==> src/rtl/tiny_rv_pkg.sv <==
// Shared definitions for the tiny_rv execute-stage blocks: M-extension funct3
// encodings, the mul/div sequencer states and the default datapath width.
package tiny_rv_pkg;

   localparam int unsigned XLEN_DEF = 32;

   localparam logic [2:0] F3_MUL    = 3'b000;
   localparam logic [2:0] F3_MULH   = 3'b001;
   localparam logic [2:0] F3_MULHSU = 3'b010;
   localparam logic [2:0] F3_MULHU  = 3'b011;
   localparam logic [2:0] F3_DIV    = 3'b100;
   localparam logic [2:0] F3_DIVU   = 3'b101;
   localparam logic [2:0] F3_REM    = 3'b110;
   localparam logic [2:0] F3_REMU   = 3'b111;

   typedef enum logic [1:0] {
      IDLE = 2'd0,
      CALC = 2'd1,
      DONE = 2'd2
   } state_e;

   // Signedness of each operand, as RV32M defines it per funct3.
   function automatic logic f3_rs1_signed(input logic [2:0] f3);
      return (f3 == F3_MULH) || (f3 == F3_MULHSU) || (f3 == F3_DIV) || (f3 == F3_REM);
   endfunction

   function automatic logic f3_rs2_signed(input logic [2:0] f3);
      return (f3 == F3_MULH) || (f3 == F3_DIV) || (f3 == F3_REM);
   endfunction

endpackage

==> src/rtl/tiny_rv_muldiv_step.sv <==
// One retired bit of the iterative unit: shift-add for multiply, restoring
// trial-subtract for divide, both on the shared {hi, lo} register pair.
module tiny_rv_muldiv_step #(
   parameter int unsigned XLEN = 32
) (
   input  logic            is_div,
   input  logic [XLEN-1:0] hi,
   input  logic [XLEN-1:0] lo,
   input  logic [XLEN-1:0] b,
   output logic [XLEN-1:0] hi_nxt_c,
   output logic [XLEN-1:0] lo_nxt_c
);

   logic [XLEN:0]   sum;
   logic [XLEN:0]   rem_shift;
   logic [XLEN:0]   diff;
   logic [XLEN-1:0] addend;

   always_comb begin
      addend    = lo[0] ? b : {XLEN{1'b0}};
      sum       = {1'b0, hi} + {1'b0, addend};
      rem_shift = {hi, lo[XLEN-1]};
      diff      = rem_shift - {1'b0, b};
      hi_nxt_c  = hi;
      lo_nxt_c  = lo;
      if (is_div) begin
         // Borrow out of the trial subtract means restore and shift in a 0.
         if (diff[XLEN]) begin
            hi_nxt_c = rem_shift[XLEN-1:0];
            lo_nxt_c = {lo[XLEN-2:0], 1'b0};
         end else begin
            hi_nxt_c = diff[XLEN-1:0];
            lo_nxt_c = {lo[XLEN-2:0], 1'b1};
         end
      end else begin
         hi_nxt_c = sum[XLEN:1];
         lo_nxt_c = {sum[0], lo[XLEN-1:1]};
      end
   end

endmodule

==> src/rtl/tiny_rv_exec_muldiv.sv <==
// Iterative RV32M multiply/divide unit: operates on operand magnitudes,
// retires BITS_PER_CYCLE bits per clock and fixes up signs on the last edge.
module tiny_rv_exec_muldiv
   import tiny_rv_pkg::*;
#(
   parameter int unsigned XLEN           = XLEN_DEF,
   parameter int unsigned BITS_PER_CYCLE = 1,
   parameter int unsigned TAG_W          = 5
) (
   input  logic             i_clk,
   input  logic             i_rst_n,
   input  logic             i_valid,
   output logic             o_ready,
   input  logic [2:0]       i_funct3,
   input  logic [XLEN-1:0]  i_rs1,
   input  logic [XLEN-1:0]  i_rs2,
   input  logic [TAG_W-1:0] i_tag,
   input  logic             i_flush,
   output logic             o_valid,
   input  logic             i_ready,
   output logic [XLEN-1:0]  o_result,
   output logic [TAG_W-1:0] o_tag,
   output logic             o_busy
);

   localparam int unsigned N     = XLEN / BITS_PER_CYCLE;
   localparam int unsigned CNT_W = $clog2(N) + 1;

   state_e             state, state_n;
   logic [CNT_W-1:0]   cnt, cnt_n;
   logic [2:0]         f3_q, f3_n;
   logic               neg_q, neg_n;
   logic [XLEN-1:0]    b_q, b_n;
   logic [XLEN-1:0]    hi_q, hi_n;
   logic [XLEN-1:0]    lo_q, lo_n;
   logic [TAG_W-1:0]   tag_n;
   logic [XLEN-1:0]    result_n;
   logic               valid_n;
   logic               ready_n;
   logic               busy_n;

   logic               a_sgn, b_sgn;
   logic [XLEN-1:0]    a_mag, b_mag;
   logic               div_zero, div_ovf, special;
   logic [XLEN-1:0]    special_res;
   logic [2*XLEN-1:0]  prod, prod_fix;
   logic [XLEN-1:0]    div_val;
   logic [XLEN-1:0]    final_res;

   logic [XLEN-1:0]    hi_chain [BITS_PER_CYCLE+1];
   logic [XLEN-1:0]    lo_chain [BITS_PER_CYCLE+1];

   assign hi_chain[0] = hi_q;
   assign lo_chain[0] = lo_q;

   for (genvar g = 0; g < BITS_PER_CYCLE; g++) begin : g_step
      tiny_rv_muldiv_step #(.XLEN(XLEN)) u_step (
         .is_div   (f3_q[2]),
         .hi       (hi_chain[g]),
         .lo       (lo_chain[g]),
         .b        (b_q),
         .hi_nxt_c (hi_chain[g+1]),
         .lo_nxt_c (lo_chain[g+1])
      );
   end

   // Operand decode on the accept cycle: magnitudes, sign fix-up flag, shortcuts.
   always_comb begin
      a_sgn    = f3_rs1_signed(i_funct3) && i_rs1[XLEN-1];
      b_sgn    = f3_rs2_signed(i_funct3) && i_rs2[XLEN-1];
      a_mag    = a_sgn ? (-i_rs1) : i_rs1;
      b_mag    = b_sgn ? (-i_rs2) : i_rs2;
      div_zero = i_funct3[2] && (i_rs2 == {XLEN{1'b0}});
      div_ovf  = ((i_funct3 == F3_DIV) || (i_funct3 == F3_REM)) &&
                 (i_rs1 == {1'b1, {(XLEN-1){1'b0}}}) && (i_rs2 == {XLEN{1'b1}});
      special  = div_zero || div_ovf;
      if (div_zero) begin
         special_res = i_funct3[1] ? i_rs1 : {XLEN{1'b1}};
      end else begin
         special_res = i_funct3[1] ? {XLEN{1'b0}} : i_rs1;
      end
   end

   // Result as it stands after the final iteration, with the sign applied.
   always_comb begin
      prod     = {hi_chain[BITS_PER_CYCLE], lo_chain[BITS_PER_CYCLE]};
      prod_fix = neg_q ? (-prod) : prod;
      div_val  = f3_q[1] ? hi_chain[BITS_PER_CYCLE] : lo_chain[BITS_PER_CYCLE];
      if (f3_q[2]) begin
         final_res = neg_q ? (-div_val) : div_val;
      end else if (f3_q == F3_MUL) begin
         final_res = prod_fix[XLEN-1:0];
      end else begin
         final_res = prod_fix[2*XLEN-1:XLEN];
      end
   end

   always_ff @(posedge i_clk or negedge i_rst_n) begin
      if (!i_rst_n) begin
         state <= IDLE;
      end else begin
         state <= state_n;
      end
   end

   always_comb begin
      state_n  = state;
      cnt_n    = cnt;
      f3_n     = f3_q;
      neg_n    = neg_q;
      b_n      = b_q;
      hi_n     = hi_q;
      lo_n     = lo_q;
      tag_n    = o_tag;
      result_n = o_result;
      valid_n  = o_valid;
      unique case (state)
         IDLE: begin
            if (i_valid && o_ready && !i_flush) begin
               f3_n  = i_funct3;
               tag_n = i_tag;
               b_n   = b_mag;
               // Remainder follows the dividend; everything else the product sign.
               neg_n = (i_funct3 == F3_REM) ? a_sgn : (a_sgn ^ b_sgn);
               hi_n  = {XLEN{1'b0}};
               lo_n  = a_mag;
               cnt_n = {CNT_W{1'b0}};
               if (special) begin
                  state_n  = DONE;
                  valid_n  = 1'b1;
                  result_n = special_res;
               end else begin
                  state_n = CALC;
               end
            end
         end
         CALC: begin
            hi_n  = hi_chain[BITS_PER_CYCLE];
            lo_n  = lo_chain[BITS_PER_CYCLE];
            cnt_n = cnt + CNT_W'(1);
            if (cnt == CNT_W'(N - 1)) begin
               state_n  = DONE;
               valid_n  = 1'b1;
               result_n = final_res;
            end
         end
         DONE: begin
            if (i_ready) begin
               state_n = IDLE;
               valid_n = 1'b0;
            end
         end
         default: begin
            state_n = IDLE;
            valid_n = 1'b0;
         end
      endcase
      if (i_flush) begin
         state_n = IDLE;
         valid_n = 1'b0;
      end
      ready_n = (state_n == IDLE);
      busy_n  = (state_n != IDLE);
   end

   always_ff @(posedge i_clk or negedge i_rst_n) begin
      if (!i_rst_n) begin
         cnt      <= '0;
         f3_q     <= '0;
         neg_q    <= 1'b0;
         b_q      <= '0;
         hi_q     <= '0;
         lo_q     <= '0;
         o_tag    <= '0;
         o_result <= '0;
         o_valid  <= 1'b0;
         o_ready  <= 1'b1;
         o_busy   <= 1'b0;
      end else begin
         cnt      <= cnt_n;
         f3_q     <= f3_n;
         neg_q    <= neg_n;
         b_q      <= b_n;
         hi_q     <= hi_n;
         lo_q     <= lo_n;
         o_tag    <= tag_n;
         o_result <= result_n;
         o_valid  <= valid_n;
         o_ready  <= ready_n;
         o_busy   <= busy_n;
      end
   end

endmodule

==> config.mk <==
export PLATFORM = ihp-sg13g2
export DESIGN_NAME = tiny_rv_exec_muldiv
export DESIGN_NICKNAME = d
export VERILOG_FILES = /design/src/rtl/tiny_rv_pkg.sv /design/src/rtl/tiny_rv_muldiv_step.sv /design/src/rtl/tiny_rv_exec_muldiv.sv
export SDC_FILE = /design/constraint.sdc
export NUM_CORES = 1
export LEC_CHECK = 0
export BUFFER_PORTS_ARGS = -buffer_cell sg13g2_buf_2
export CAP_MARGIN = 15
export CELL_PAD_IN_SITES_DETAIL_PLACEMENT = 0
export CELL_PAD_IN_SITES_GLOBAL_PLACEMENT = 1
export CORE_MARGIN = 20
export CORE_UTILIZATION = 49
export DETAILED_ROUTE_END_ITERATION = 10
export PLACE_DENSITY_LB_ADDON = 0.1
export SYNTH_ARGS = -nofsm -noshare
export SYNTH_HDL_FRONTEND = slang
export SYNTH_SLANG_ARGS = --single-unit
==> constraint.sdc <==
create_clock -name i_clk -period 4.35 [get_ports i_clk]
set_input_delay 0 -clock i_clk [delete_from_list [all_inputs] [get_ports i_clk]]
set_output_delay 0 -clock i_clk [all_outputs]
set_load 0.1 [all_outputs]
== Word level (Yosys, flattened, before mapping) ==
Index checks and enable logic that the tools add are counted.
Storage, ports and cells
  register bits: 148
  bits of input ports: 77
  word-level logic and storage cells: 99
Cells by class
  add/sub/neg operators: 7
  equal/unequal tests: 16
  mux-type cells: 38
  bitwise gates (word level): 1
  reduce and logical (&&, ||, !) cells: 25
Operators by type and width (count)
  two-way mux 32 bit: 18
  one-hot mux 32 bit (2 select lines): 3
  negation 32 bit: 3
  == test 32 bit, second input constant: 2
  two-way mux 64 bit: 1
  negation 64 bit: 1
  adder 32 x 32 -> 33 bit: 1
  subtractor 33 x 32 -> 33 bit: 1
  logical NOT 32 bit: 1
  != test 3 bit, second input constant: 4
  one-hot mux 6 bit (2 select lines): 1
  two-way mux 2 bit: 5
  AND reduction 4 bit: 2
  logical AND 1 bit: 7
  logical OR 1 bit: 7
  two-way mux 1 bit: 7
  adder 6 x 1 -> 6 bit, second input constant: 1
  == test 3 bit, second input constant: 2
  == test 6 x 5 -> 1 bit, second input constant: 1
  two-way mux 6 bit: 1
  != test 2 bit, second input constant: 3
  one-hot mux 2 bit (3 select lines): 1
  logical NOT 2 bit: 2
  AND reduction 2 bit: 2
  9 further kinds: 10

== Logic depth before layout (Yosys ltp) ==
Gate-level depths: netlist of the first run.
  depth after elaboration: 10
  mapped depth: 28
  mapped depth without buffers: 18

== Hierarchy ==
Synthesis of the first run repeated with hierarchy kept, for this count alone.
Unflattened totals
  cell total of the unflattened synthesis: 2577
  area, all modules: 31300.1 um2
Modules (own cells, without submodules)
  tiny_rv_exec_muldiv: times used 1, cells an instance 1611, area an instance 21352.4 um2, seq. area each 7250.3 um2
  tiny_rv_muldiv_step: times used 1, cells an instance 966, area an instance 9947.7 um2, seq. area each 0.0 um2

== Least setup slack after synthesis of the first run ==
No wires, ideal clock.
  path type: reg2reg
  start point: register hi_q[4]
  end point: register o_result[31]
  library setup time: 127 ps
  arrival: 3260 ps
  data required time: 4223 ps
  slack: 964 ps
  cell stages (with the launch flop): 25
  path buffers: 6
  path through: dfrbpq_1 > buf_8 > nand2b_2 > a221oi_1 > nor3_2 > a221oi_1 > buf_8 > nand2b_2 > nand2_2 > a221oi_1 > buf_4 > buf_16 > mux2_1 > a221oi_1 > nand4_1 > buf_4 > or4_1 > buf_4 > nor4_2 > nand3b_1 > a221oi_1 > nand3b_1 > mux2_1 > nand3b_1 > a22oi_1
On the way
  word-level cells in the longest chain between the ends: 9
  elaborated cells on any way between the ends: 15
RTL lines
  from (decl): RTL line tiny_rv_exec_muldiv.sv:34  | logic [XLEN-1:0] hi_q, hi_n;
  from (signal assigned): RTL line tiny_rv_exec_muldiv.sv:184  | hi_q <= hi_n;
  subtractor 33 x 32 -> 33 bit: RTL line tiny_rv_muldiv_step.sv:23  | diff = rem_shift - {1'b0, b};
  two-way mux 1 bit or two-way mux 32 bit (tied branches): RTL line tiny_rv_muldiv_step.sv:28  | if (diff[XLEN]) begin
  two-way mux 32 bit: RTL line tiny_rv_muldiv_step.sv:26  | if (is_div) begin
  negation 64 bit or two-way mux 32 bit (tied branches): RTL line tiny_rv_exec_muldiv.sv:87, tiny_rv_exec_muldiv.sv:88
  two-way mux 64 bit or negation 32 bit (tied branches): RTL line tiny_rv_exec_muldiv.sv:87, tiny_rv_exec_muldiv.sv:90
  two-way mux 32 bit (on tied branches): RTL line tiny_rv_exec_muldiv.sv:91, tiny_rv_exec_muldiv.sv:90
  two-way mux 32 bit *: RTL line tiny_rv_exec_muldiv.sv:89  | if (f3_q[2]) begin
  two-way mux 32 bit *: RTL line tiny_rv_exec_muldiv.sv:141  | if (cnt == CNT_W'(N - 1)) begin
  one-hot mux 32 bit (2 select lines) *: RTL line tiny_rv_exec_muldiv.sv:117  | unique case (state)
  to (signal assigned): RTL line tiny_rv_exec_muldiv.sv:187  | o_result <= result_n;
  to (decl): RTL line tiny_rv_exec_muldiv.sv:21  | output logic [XLEN-1:0] o_result,
Mark *: on every way between the ends. The rest lies on a longest branch, timed or not. The select of a mux whose other input is x is not followed.
A chain may end at the register's enable or synchronous reset.

== Worst setup path after layout of the first run ==
  start point: register hi_q[23]
  end point: register o_result[31]
Same word-level chain as after synthesis.

==> qor.yml, run 1 <==
detailed_routing:
  antenna_left: 0
  drc: 0
  wl_per_cell_um: 30.62
  first_iter_violations: 1821
  dr_wl_metal4_um: 8579
  num_vias: 22390
  drtPass1Iterations: 5
  dr_wl_metal3_um: 39750
  top_layer: "Metal5"
  drt_wl_total_um: 98500
  viasPerCell: 6.959
  wirelength_metal2_um: 50070
synth:
  netlist_area_sq_um: 35030
  synth_seq_cells: 148
  avgSynthCellArea_sq_um: 11.49
  seq_area_frac_synth: 0.2070
  yosysWarnings: 1
  postSynthCellCount: 3048
  yosysTopAreaCellShare: 0.2070
  synth.area.top_cells: "dfrbpq_1, o21ai_1, nand2_1"
  yosysTopAreaCell: "dfrbpq_1"
  synth_nets: 3125
  ys_types: 37
cells_and_area:
  syn2layout_area_growth_pct: 8.488
  finish.utilization: 0.5382
  layout_common_cells: "o21ai_1, nand2_1, buf_1"
  instances_no_fill: 3217
  final_layout_size_suffix_gt1_frac: 0.06217
  layout_commonest_cell: "o21ai_1"
  antenna_cells: 0
  nets: 3284
  finalInstanceArea_sq_um: 38010
run_status:
  status: "complete, but fails checks"
  violations: "max-fanout violations"
timing:
  maxSlewViolCount: 0
  finalCriticalPeriod_ns: 4.134
  fin_ws_ns: 0.2162
  setup_viol: 0
  min_period_over_period: 0.9503
  worst_slew_pin_slew_ns: 0.6102
  setup_tns_ns: 0
  drv_fanout: 1
  slew_headroom: 0.7566
  hold_viol: 0
  finClkSkew_ns: 0.008949
  worst_hold_slack_ns: 0.05428
  fmaxAchievable_mhz: 241.9
pwr:
  p_leak_nw: 2203
  p_sw_frac: 0.4490
  pwr-share-clk: 0.164
  p_total_mw: 10.06
  p_int_mw: 5.543
  power_density_nw_per_um2: 264.8
  pwr-share-seq: 0.267
  peakVddDrop_mv: 5.252
  power_frac_comb: 0.570
  switchingPower_mw: 4.519
worst_hold_path:
  hold_class: "input pin to flop"
  whs_endpoint: "lo_q[4]$_DFFE_PN0P_"
  hp-start: "i_rs1[4]"
  hold_depth: 6
worst_setup_path:
  r2r_cells: 20
  crit_top_cell: "nand3b_1"
  max_stage_delay_ns: 0.40
  rrSetupSlack_ns: 0.22
  arrival_ns: 4.39
  critPathKind: "flop to flop"
  endpoint_kind: "flop"
  reg2reg_to: "o_result[31]$_DFFE_PN0P_"
  r2r_start: "hi_q[23]$_DFFE_PN0P_"
  crit_fanout: 8
  path_cells: "buf_1 -> nor2b_1 -> nor4_1 -> nor4_1 -> nor2_1 -> and2_1 -> a221oi_1 -> buf_8 -> buf_1 -> mux2_1 -> a22oi_1 -> nand4_1 -> or4_1 -> nor4_2 -> nand3b_1 -> a221oi_1 -> nand3b_1 -> mux2_1 -> nand3b_1 -> a22oi_1"
  slowest_stage: "or4_1"
  cp.required_ns: 4.61
  crit_path_start_kind: "flop"
die:
  row_count: 70
  pin_count: 117
  tap_cells: 0
  fp.dieW_um: 307.4
  chipHeight_um: 307.4
  start_util: 0.4961
  coreArea_sq_um: 70620
  die_area_sq_um: 94490
global_routing:
  track_usage: 0.1338
  grt_pass1_wl_um: 148700
  grt_max_degree: 17
  antenna_found_initial: 0
  grt_pass1_vias: 21070
  gr-total-overflow: 0
placement:
  place_ws_ns: 0.1581
  gp_congestion: 0.5412
  numPortBuffers: 116
  dp.cells: 3059
  post-dp-hpwl_um: 80420
  dpl-instance-area_sq_um: 34930
clock_network:
  cts_tree: "done"
  clk_pin_slew_ns: 0.03
  clockRootBuffer: "buf_8"
  cts_inserted_buffers: 49
  clock_latency_ns: 0.39
  htree_levels: 5
  cts.path.max_buffers: 3
  cts.sinks: 148
run:
  cap_viol_max_count: 0
-- routing by layer --
layer	global-route usage	vias up
Metal1	-	10800
Metal2	0.3483	10500
Metal3	0.1919	1072
Metal4	0.01274	16
Metal5	0	-
-- Yosys cell counts --
library cell  count
nand4_1          47
mux2_1           77
buf_1           322
nand2b_2          2
nand3_1          89
a21o_1           45
o21ai_1         363
a21oi_1         231
inv_1           124
a22oi_1          67
nand2b_1         57
nor4_1           44
xor2_1           71
and3_1           25
mux4_1            4
buf_2            74
nand2_2           1
dfrbpq_1        148
nor4_2            8
xnor2_1         129
or3_1            40
nor2_1          306
nor3_1          102
nand2_1         339
nor3_2            2
or2_1            33
buf_16            2
nor2b_2           2
nand3b_1         24
a21oi_2           2
a221oi_1         78
or4_1            23
nor2b_1          66
buf_4            19
buf_8             6
and4_1            8
and2_1           68
-- worst max path at each step --
stage	cells after the start	from	slack [ns]	to
2_1_floorplan	24	hi_q[4]$_DFFE_PN0P_	0.96	o_result[31]$_DFFE_PN0P_
3_3_place_gp	20	hi_q[10]$_DFFE_PN0P_	0.28	o_result[31]$_DFFE_PN0P_
3_5_place_dp	20	hi_q[10]$_DFFE_PN0P_	0.16	o_result[29]$_DFFE_PN0P_
4_1_cts	20	hi_q[10]$_DFFE_PN0P_	0.15	o_result[29]$_DFFE_PN0P_
5_1_grt	24	lo_q[31]$_DFFE_PN0P_	-0.04	o_result[29]$_DFFE_PN0P_
6_report	20	hi_q[23]$_DFFE_PN0P_	0.22	o_result[31]$_DFFE_PN0P_
-- worst max-delay path, delay by kind of cell (launching register included) --
family	cells	cell delay, ns
compound gates	4	0.60
buf+inv	3	0.49
flops	1	0.20
mux	2	0.39
simple gates	11	2.33
-- state kept, by name, indices dropped and copies added (netlist names) --
name	count
b_q	32
hi_q	32
lo_q	32
o_result	32
cnt	6
o_tag	5
f3_q	3
state	2
neg_q	1
o_busy	1
o_ready	1
o_valid	1
-- logic make-up after synthesis --
family / Yosys count / synth area share
muxes: 81 / 0.04423
xor gates and xnor gates: 200 / 0.08287
buffers and inverters: 547 / 0.1196
and+or+nand+nor: 1286 / 0.3223
DFF: 148 / 0.2070
AOI/OAI and AO/OA: 786 / 0.2240
-- cell type report --
class	count	area, sq um
inverters	124	675.0
clock buffers	49	1504
clock inverters	12	65.32
multi-input cells	2353	23590
flip-flops and latches	148	7250
fillers	4270	32610
repair buffers	531	4919
-- power groups by stage --
stage          Clock (mW)  Sequential, mW  Combinational, mW
6_report             1.65            2.68               5.73
5_1_grt              1.73            2.72               6.25
4_1_cts              1.66            2.68               5.65
3_5_place_dp            0            2.69               5.57
3_3_place_gp            0            2.68               5.50
2_1_floorplan           0            2.79               4.26
-- timing repair --
action / 4_1_cts / 5_1_grt
endpoints found under the setup margin: 0 / 6
setup buffers: 0 / 9
hold buffers: 88 / 0
gates resized for setup: 0 / 1
endpoints found under the hold margin: 101 / 0
(Power assumes the default switching activity.)
==> run 2, diff against run 1 <==
--- a/config.mk
+++ b/config.mk
@@ -10,9 +10,10 @@
 export CELL_PAD_IN_SITES_DETAIL_PLACEMENT = 0
 export CELL_PAD_IN_SITES_GLOBAL_PLACEMENT = 1
 export CORE_MARGIN = 20
-export CORE_UTILIZATION = 49
+export CORE_UTILIZATION = 52
 export DETAILED_ROUTE_END_ITERATION = 10
 export PLACE_DENSITY_LB_ADDON = 0.1
+export RECOVER_POWER = 50
 export SYNTH_ARGS = -nofsm -noshare
 export SYNTH_HDL_FRONTEND = slang
 export SYNTH_SLANG_ARGS = --single-unit
==> constraint.sdc (replaced) <==
create_clock -name i_clk -period 5 [get_ports i_clk]
set_input_delay 0 -clock i_clk [delete_from_list [all_inputs] [get_ports i_clk]]
set_output_delay 0 -clock i_clk [all_outputs]
set_load 0.1 [all_outputs]
==> qor.yml, run 2 (synthesis results as in run 1) <==
timing:
  finClkSkew_ns: 0.01708  # +0.008130 ns
  maxSlewViolCount: 0  # unchanged
  finalCriticalPeriod_ns: 4.527  # +0.3931 ns
  slew_headroom: 0.7421  # -0.01449
  hold_viol: 0  # unchanged
  fmaxAchievable_mhz: 220.9  # -8.7%
  setup_viol: 0  # unchanged
  drv_fanout: 1  # unchanged
  setup_tns_ns: 0  # unchanged
  worst_slew_pin_slew_ns: 0.6466  # +0.03632 ns
  rsz0062_at_grt: "false"
  min_period_over_period: 0.9054  # -0.04492
global_routing:
  grt_pass1_vias: 20870  # -0.94%
  gr-total-overflow: 0  # unchanged
  grt_pass1_wl_um: 145000  # -2.5%
  grt_max_degree: 17  # unchanged
  track_usage: 0.1363  # +0.002441
  antenna_found_initial: 0  # unchanged
clock_network:
  clk_pin_slew_ns: 0.03  # about the same
  cts.sinks: 148  # unchanged
  ctsHoldBuffers: 96  # +9.1%
  cts_tree: "done"
  cts.path.max_buffers: 3  # unchanged
  htree_levels: 5  # unchanged
  post_cts_resized: 0  # unchanged
  cts_inserted_buffers: 49  # unchanged
  cts_setup_buffers: 0  # unchanged
  clockRootBuffer: "buf_8"
  clock_latency_ns: 0.39  # about the same
detailed_routing:
  viasPerCell: 6.938  # -0.30%
  drt_wl_total_um: 95610  # -2.9%
  num_vias: 22190  # -0.89%
  antenna_left: 0  # unchanged
  drc: 0  # unchanged
  drtPass1Iterations: 5  # unchanged
  wl_per_cell_um: 29.90  # -2.4%
  first_iter_violations: 1628  # -11%
die:
  coreArea_sq_um: 65650  # -7.0%
  start_util: 0.5337  # +0.03757
  die_area_sq_um: 89740  # -5.0%
  tap_cells: 0  # unchanged
  row_count: 67  # -4.3%
  chipHeight_um: 299.6  # -2.5%
  pin_count: 117  # unchanged
  fp.dieW_um: 299.6  # -2.5%
worst_setup_path:
  critPathKind: "flop to flop"
  rrSetupSlack_ns: 0.47  # +0.26 ns
  reg2reg_to: "o_result[31]$_DFFE_PN0P_"
  r2r_cells: 22  # +10%
  crit_path_start_kind: "flop"
  critPathTopFamily: "simple AND/OR/NAND/NOR gates"
  cp_num_cells: 22  # +10%
  crit_fanout: 8  # unchanged
  r2r_start: "hi_q[27]$_DFFE_PN0P_"
  cp.buffers_inverters: 4  # +1
  max_stage_delay_ns: 0.54  # +0.14 ns
  path_cells: "buf_1 -> nor2b_1 -> nor4_2 -> nand2_1 -> nor4_1 -> nor2_1 -> and2_1 -> a221oi_1 -> buf_2 -> buf_1 -> buf_1 -> mux2_1 -> nor4_1 -> or4_1 -> or4_1 -> nor4_2 -> nand3b_1 -> a221oi_1 -> nand3b_1 -> mux2_1 -> nand3b_1 -> a22oi_1"
  arrival_ns: 4.79  # +0.40 ns
  endpoint_kind: "flop"
  critPathLaunch: "hi_q[27]$_DFFE_PN0P_"
  cp-endpoint: "o_result[31]$_DFFE_PN0P_"
  cp.required_ns: 5.26  # +0.65 ns
  slowest_stage: "a221oi_1"
placement:
  gp_congestion: 0.5057  # -6.6%
  post-dp-hpwl_um: 77740  # -3.3%
  numPortBuffers: 116  # unchanged
run:
  cap_viol_max_count: 0  # unchanged
run_status:
  violations: "max-fanout violations"
  status: "complete, but fails checks"
cells_and_area:
  antenna_cells: 0  # unchanged
  final_layout_size_suffix_gt1_frac: 0.04534  # -0.01683
  layout_commonest_cell: "o21ai_1"
  nFillCells: 3924  # -8.1%
  multiInputGateArea_sq_um: 23590  # about the same
  nets: 3265  # -0.58%
  seq_area_sq_um: 7250  # unchanged
  finish.utilization: 0.5761  # +0.03786
  layout_common_cells: "o21ai_1, nand2_1, buf_1"
  syn2layout_area_growth_pct: 7.944
worst_hold_path:
  hold_class: "input pin to flop"
pwr:
  p_leak_nw: 1898  # -14%
  power_density_nw_per_um2: 229.1  # -13%
  peakVddDrop_mv: 6.701  # +28%
  p_total_mw: 8.663  # -14%
==> run 2: cell count changes in the layout (fill, tap and decap cells not counted), sizes merged <==
cell,delta
dlygate4sd3,+8
buf,-27
==> run 2: report_power, final <==
part | switching (mW) | internal, mW
clock | 0.471 | 0.957
combinational | 3.14 | 1.76
sequential | 0.276 | 2.06
==> run 2: how the worst min path moves through the flow <==
stage                       start              endpoint  slack (ns)  cells past startpoint
after floorplan           i_rst_n    b_q[0]$_DFFE_PN0P_         0.1                      0
after global placement    i_flush   o_valid$_DFFE_PN0P_        0.14                      2
after detailed placement  i_flush   o_valid$_DFFE_PN0P_        0.15                      2
after CTS                 i_valid  lo_q[20]$_DFFE_PN0P_        0.03                      7
after global routing      i_valid  lo_q[20]$_DFFE_PN0P_        0.08                      7
final                     i_valid  lo_q[24]$_DFFE_PN0P_        0.07                      7
==> run 2: layer usage <==
layer / wire, um / track usage / vias to the layer above
Metal1: - / - / 10750
Metal2: 49190 / 0.3583 / 10390
Metal3: 39020 / 0.1974 / 1043
Metal4: 7383 / 0.007179 / 6
Metal5: 15 / 0 / -
==> run 2: cell type report <==
class,count,share of cell area
Multi-Input combinational cell,2353,0.6239
Sequential cell,148,0.1917
Timing Repair Buffer,512,0.1251
Clock buffer,49,0.03977
Inverter,124,0.01785
Clock inverter,12,0.001727
==> run 2: metrics by stage <==
| step | setup slack (ns) | std cells | hold slack [ns] | instance area [sq um] |
|---|---|---|---|---|
| after detailed placement | 0.5716 | 3041 | 0.1482 | 34750 |
| after global placement | 0.6879 | 3041 | 0.1437 | 34750 |
| final | 0.4731 | 3198 | 0.07450 | 37820 |
| after CTS | 0.5730 | 3198 | 0.02742 | 37890 |
| after global routing | 0.1582 | 3198 | 0.08493 | 37820 |
| after floorplan | 1.614 | 3048 | 0.09701 | 35030 |
==> run 2: worst register-to-register path, delay by kind of cell, from the launching register on <==
kind / cells / stage delay, ns
buffers and inverters: 4 / 0.80
multiplexers: 2 / 0.31
flip-flops: 1 / 0.24
AND/OR/NAND/NOR: 13 / 2.26
AO/OA/AOI/OAI: 3 / 0.80
==> run 3, diff against run 2 <==
--- a/config.mk
+++ b/config.mk
@@ -14,6 +14,7 @@
 export DETAILED_ROUTE_END_ITERATION = 10
 export PLACE_DENSITY_LB_ADDON = 0.1
 export RECOVER_POWER = 50
+export REMOVE_ABC_BUFFERS = 1
 export SYNTH_ARGS = -nofsm -noshare
 export SYNTH_HDL_FRONTEND = slang
 export SYNTH_SLANG_ARGS = --single-unit
==> qor.yml, run 3 (synthesis results as in run 1) <==
timing:
  worst_hold_slack_ns: 0.1434  # +0.06887 ns
  worst_slew_pin_slew_ns: 0.7504  # +0.1038 ns
  hold_viol: 0  # unchanged
  drv_fanout: 1  # unchanged
  fmaxAchievable_mhz: 221.5  # +0.28%
  slew_headroom: 0.7007  # -0.04142
  finClkSkew_ns: 0.02767  # +0.01059 ns
  rsz0062_at_grt: "false"
  maxSlewViolCount: 0  # unchanged
  setup_viol: 0  # unchanged
  min_period_over_period: 0.9029  # -0.002503
  finalCriticalPeriod_ns: 4.514  # -0.01251 ns
die:
  pin_count: 117  # unchanged
  coreArea_sq_um: 65650  # unchanged
  die_area_sq_um: 89740  # unchanged
  chipHeight_um: 299.6  # unchanged
  tap_cells: 0  # unchanged
  fp.dieW_um: 299.6  # unchanged
  row_count: 67  # unchanged
  start_util: 0.5337  # unchanged
detailed_routing:
  dr_wl_metal3_um: 37720  # -3.3%
  first_iter_violations: 1718  # +5.5%
  wl_per_cell_um: 29.50  # -1.3%
  dr_wl_metal4_um: 8366  # +13%
  drt_wl_total_um: 94330  # -1.3%
  drtPass1Iterations: 5  # unchanged
  antenna_left: 0  # unchanged
  drc: 0  # unchanged
  num_vias: 22250  # +0.28%
  viasPerCell: 6.957  # +0.28%
  wirelength_metal2_um: 48140  # -2.1%
run:
  cap_viol_max_count: 0  # unchanged
placement:
  post-dp-hpwl_um: 76640  # -1.4%
  gp_congestion: 0.4991  # -1.3%
  dp.cells: 3044  # +0.099%
  numPortBuffers: 116  # unchanged
worst_setup_path:
  endpoint_kind: "flop"
  crit_fanout: 8  # unchanged
  cp.required_ns: 5.26  # about the same
  arrival_ns: 4.77  # -0.02 ns
  max_stage_delay_ns: 0.53  # about the same
  path_cells: "buf_1 -> nor2b_1 -> nor4_2 -> nand2_1 -> nor4_1 -> nor2_1 -> and2_1 -> a221oi_1 -> buf_2 -> buf_1 -> or4_1 -> and3_1 -> nand4_1 -> nor4_2 -> and4_1 -> nand4_1 -> a221oi_1 -> nand2_1 -> o21ai_1 -> xor2_1 -> a22oi_1"
  r2r_start: "hi_q[26]$_DFFE_PN0P_"
  cp.buffers_inverters: 3  # -1
  critPathTopFamily: "simple AND/OR/NAND/NOR gates"
  crit_path_start_kind: "flop"
  critPathLaunch: "hi_q[26]$_DFFE_PN0P_"
  critPathKind: "flop to flop"
  slowest_stage: "a221oi_1"
pwr:
  p_int_mw: 4.780  # +0.15%
  p_leak_nw: 1897  # about the same
  peakVddDrop_mv: 7.218  # +7.7%
  p_sw_frac: 0.4467  # -0.002077
  pwr-share-clk: 0.165  # about the same
  switchingPower_mw: 3.861  # -0.69%
  power_density_nw_per_um2: 228.7  # -0.18%
  pwr-share-seq: 0.271  # +0.002
  power_frac_comb: 0.564  # -0.002
clock_network:
  cts_inserted_buffers: 49  # unchanged
  post_cts_resized: 0  # unchanged
  htree_levels: 5  # unchanged
  cts.sinks: 148  # unchanged
  cts_tree: "done"
  ctsHoldBuffers: 93  # -3.1%
  clockRootBuffer: "buf_8"
  clock_latency_ns: 0.40  # about the same
  clk_pin_slew_ns: 0.03  # about the same
  cts.path.max_buffers: 3  # unchanged
  cts_setup_buffers: 0  # unchanged
cells_and_area:
  nets: 3265  # unchanged
  layout_common_cells: "o21ai_1, nand2_1, buf_1"
  layout_commonest_cell: "o21ai_1"
  syn2layout_area_growth_pct: 7.893  # about the same
  instances_no_fill: 3198  # unchanged
  antenna_cells: 0  # unchanged
  nFillCells: 3907  # -0.43%
  final_layout_size_suffix_gt1_frac: 0.04597  # +0.0006254
global_routing:
  gr-total-overflow: 0  # unchanged
  grt_max_degree: 17  # unchanged
  grt_pass1_wl_um: 144300  # -0.44%
  track_usage: 0.1352  # -0.001091
  antenna_found_initial: 0  # unchanged
  grt_pass1_vias: 21070  # +0.96%
run_status:
  violations: "max-fanout violations"
  status: "complete, but fails checks"
worst_hold_path:
  hold_class: "input pin to flop"
  hp-start: "i_flush"
-- run 3: cell types whose count changed in the layout (fill, tap and decap cells not counted) --
cell / previous run / this run
dlygate4sd3_1: 96 / 93
buf_1: 337 / 338
buf_2: 79 / 80
buf_4: 0 / 1
-- run 3: per-layer routing --
layer / track usage / share of wire
Metal3: 0.1933 / 0.40
Metal4: 0.01058 / 0.089
Metal5: 0 / 0.0010
Metal2: 0.3552 / 0.51
-- run 3: worst paths after layout --
kind / slack [ns] / end / cells after the start
max: 0.49 / o_result[31]$_DFFE_PN0P_ / 21
min: 0.14 / state[1]$_DFF_PN0_ / 3
max reg2reg: 0.49 / o_result[31]$_DFFE_PN0P_ / 21
min reg2reg: 0.28 / o_result[27]$_DFFE_PN0P_ / 2
max in group asynchronous: 3.41 / b_q[27]$_DFFE_PN0P_ / 7
min in group asynchronous: 0.22 / o_result[2]$_DFFE_PN0P_ / 2
-- run 3: tightest hold or removal path, cell delays in order --
cell	delay [ns]
dlygate4sd3_1	0.35
buf_2	0.10
a21oi_1	0.05
-- run 3: cell type report --
cell class / instances / area, sq um / area share
multi-input cells: 2353 / 23590 / 0.6242
flip-flops and latches: 148 / 7250 / 0.1918
repair buffers: 512 / 4712 / 0.1247
clock buffers: 49 / 1504 / 0.03979
inverters: 124 / 675.0 / 0.01786
clock inverters: 12 / 65.32 / 0.001728
-- run 3: through the flow --
stage	area (sq um)	util	setup slack [ns]	TNS [ns]	power, mW
5_1_grt	37800	0.5758	0.1053	0	9.189
4_1_cts	37870	0.5769	0.5329	0	8.600
2_1_floorplan	31520	-	-1.477	-37.60	5.824
3_3_place_gp	34790	0.5299	0.7135	0	7.030
6_report	37800	0.5758	0.4856	0	8.644
3_5_place_dp	34790	0.5299	0.5404	0	7.105
-- run 3: power groups by stage --
| stage | logic, mW | registers (mW) | clock network [mW] |
|---|---|---|---|
| global route | 5.32 | 2.38 | 1.49 |
| floorplan | 3.08 | 2.74 | 0 |
| CTS | 4.83 | 2.34 | 1.43 |
| detailed placement | 4.75 | 2.35 | 0 |
| global placement | 4.68 | 2.35 | 0 |
| finish | 4.88 | 2.34 | 1.42 |
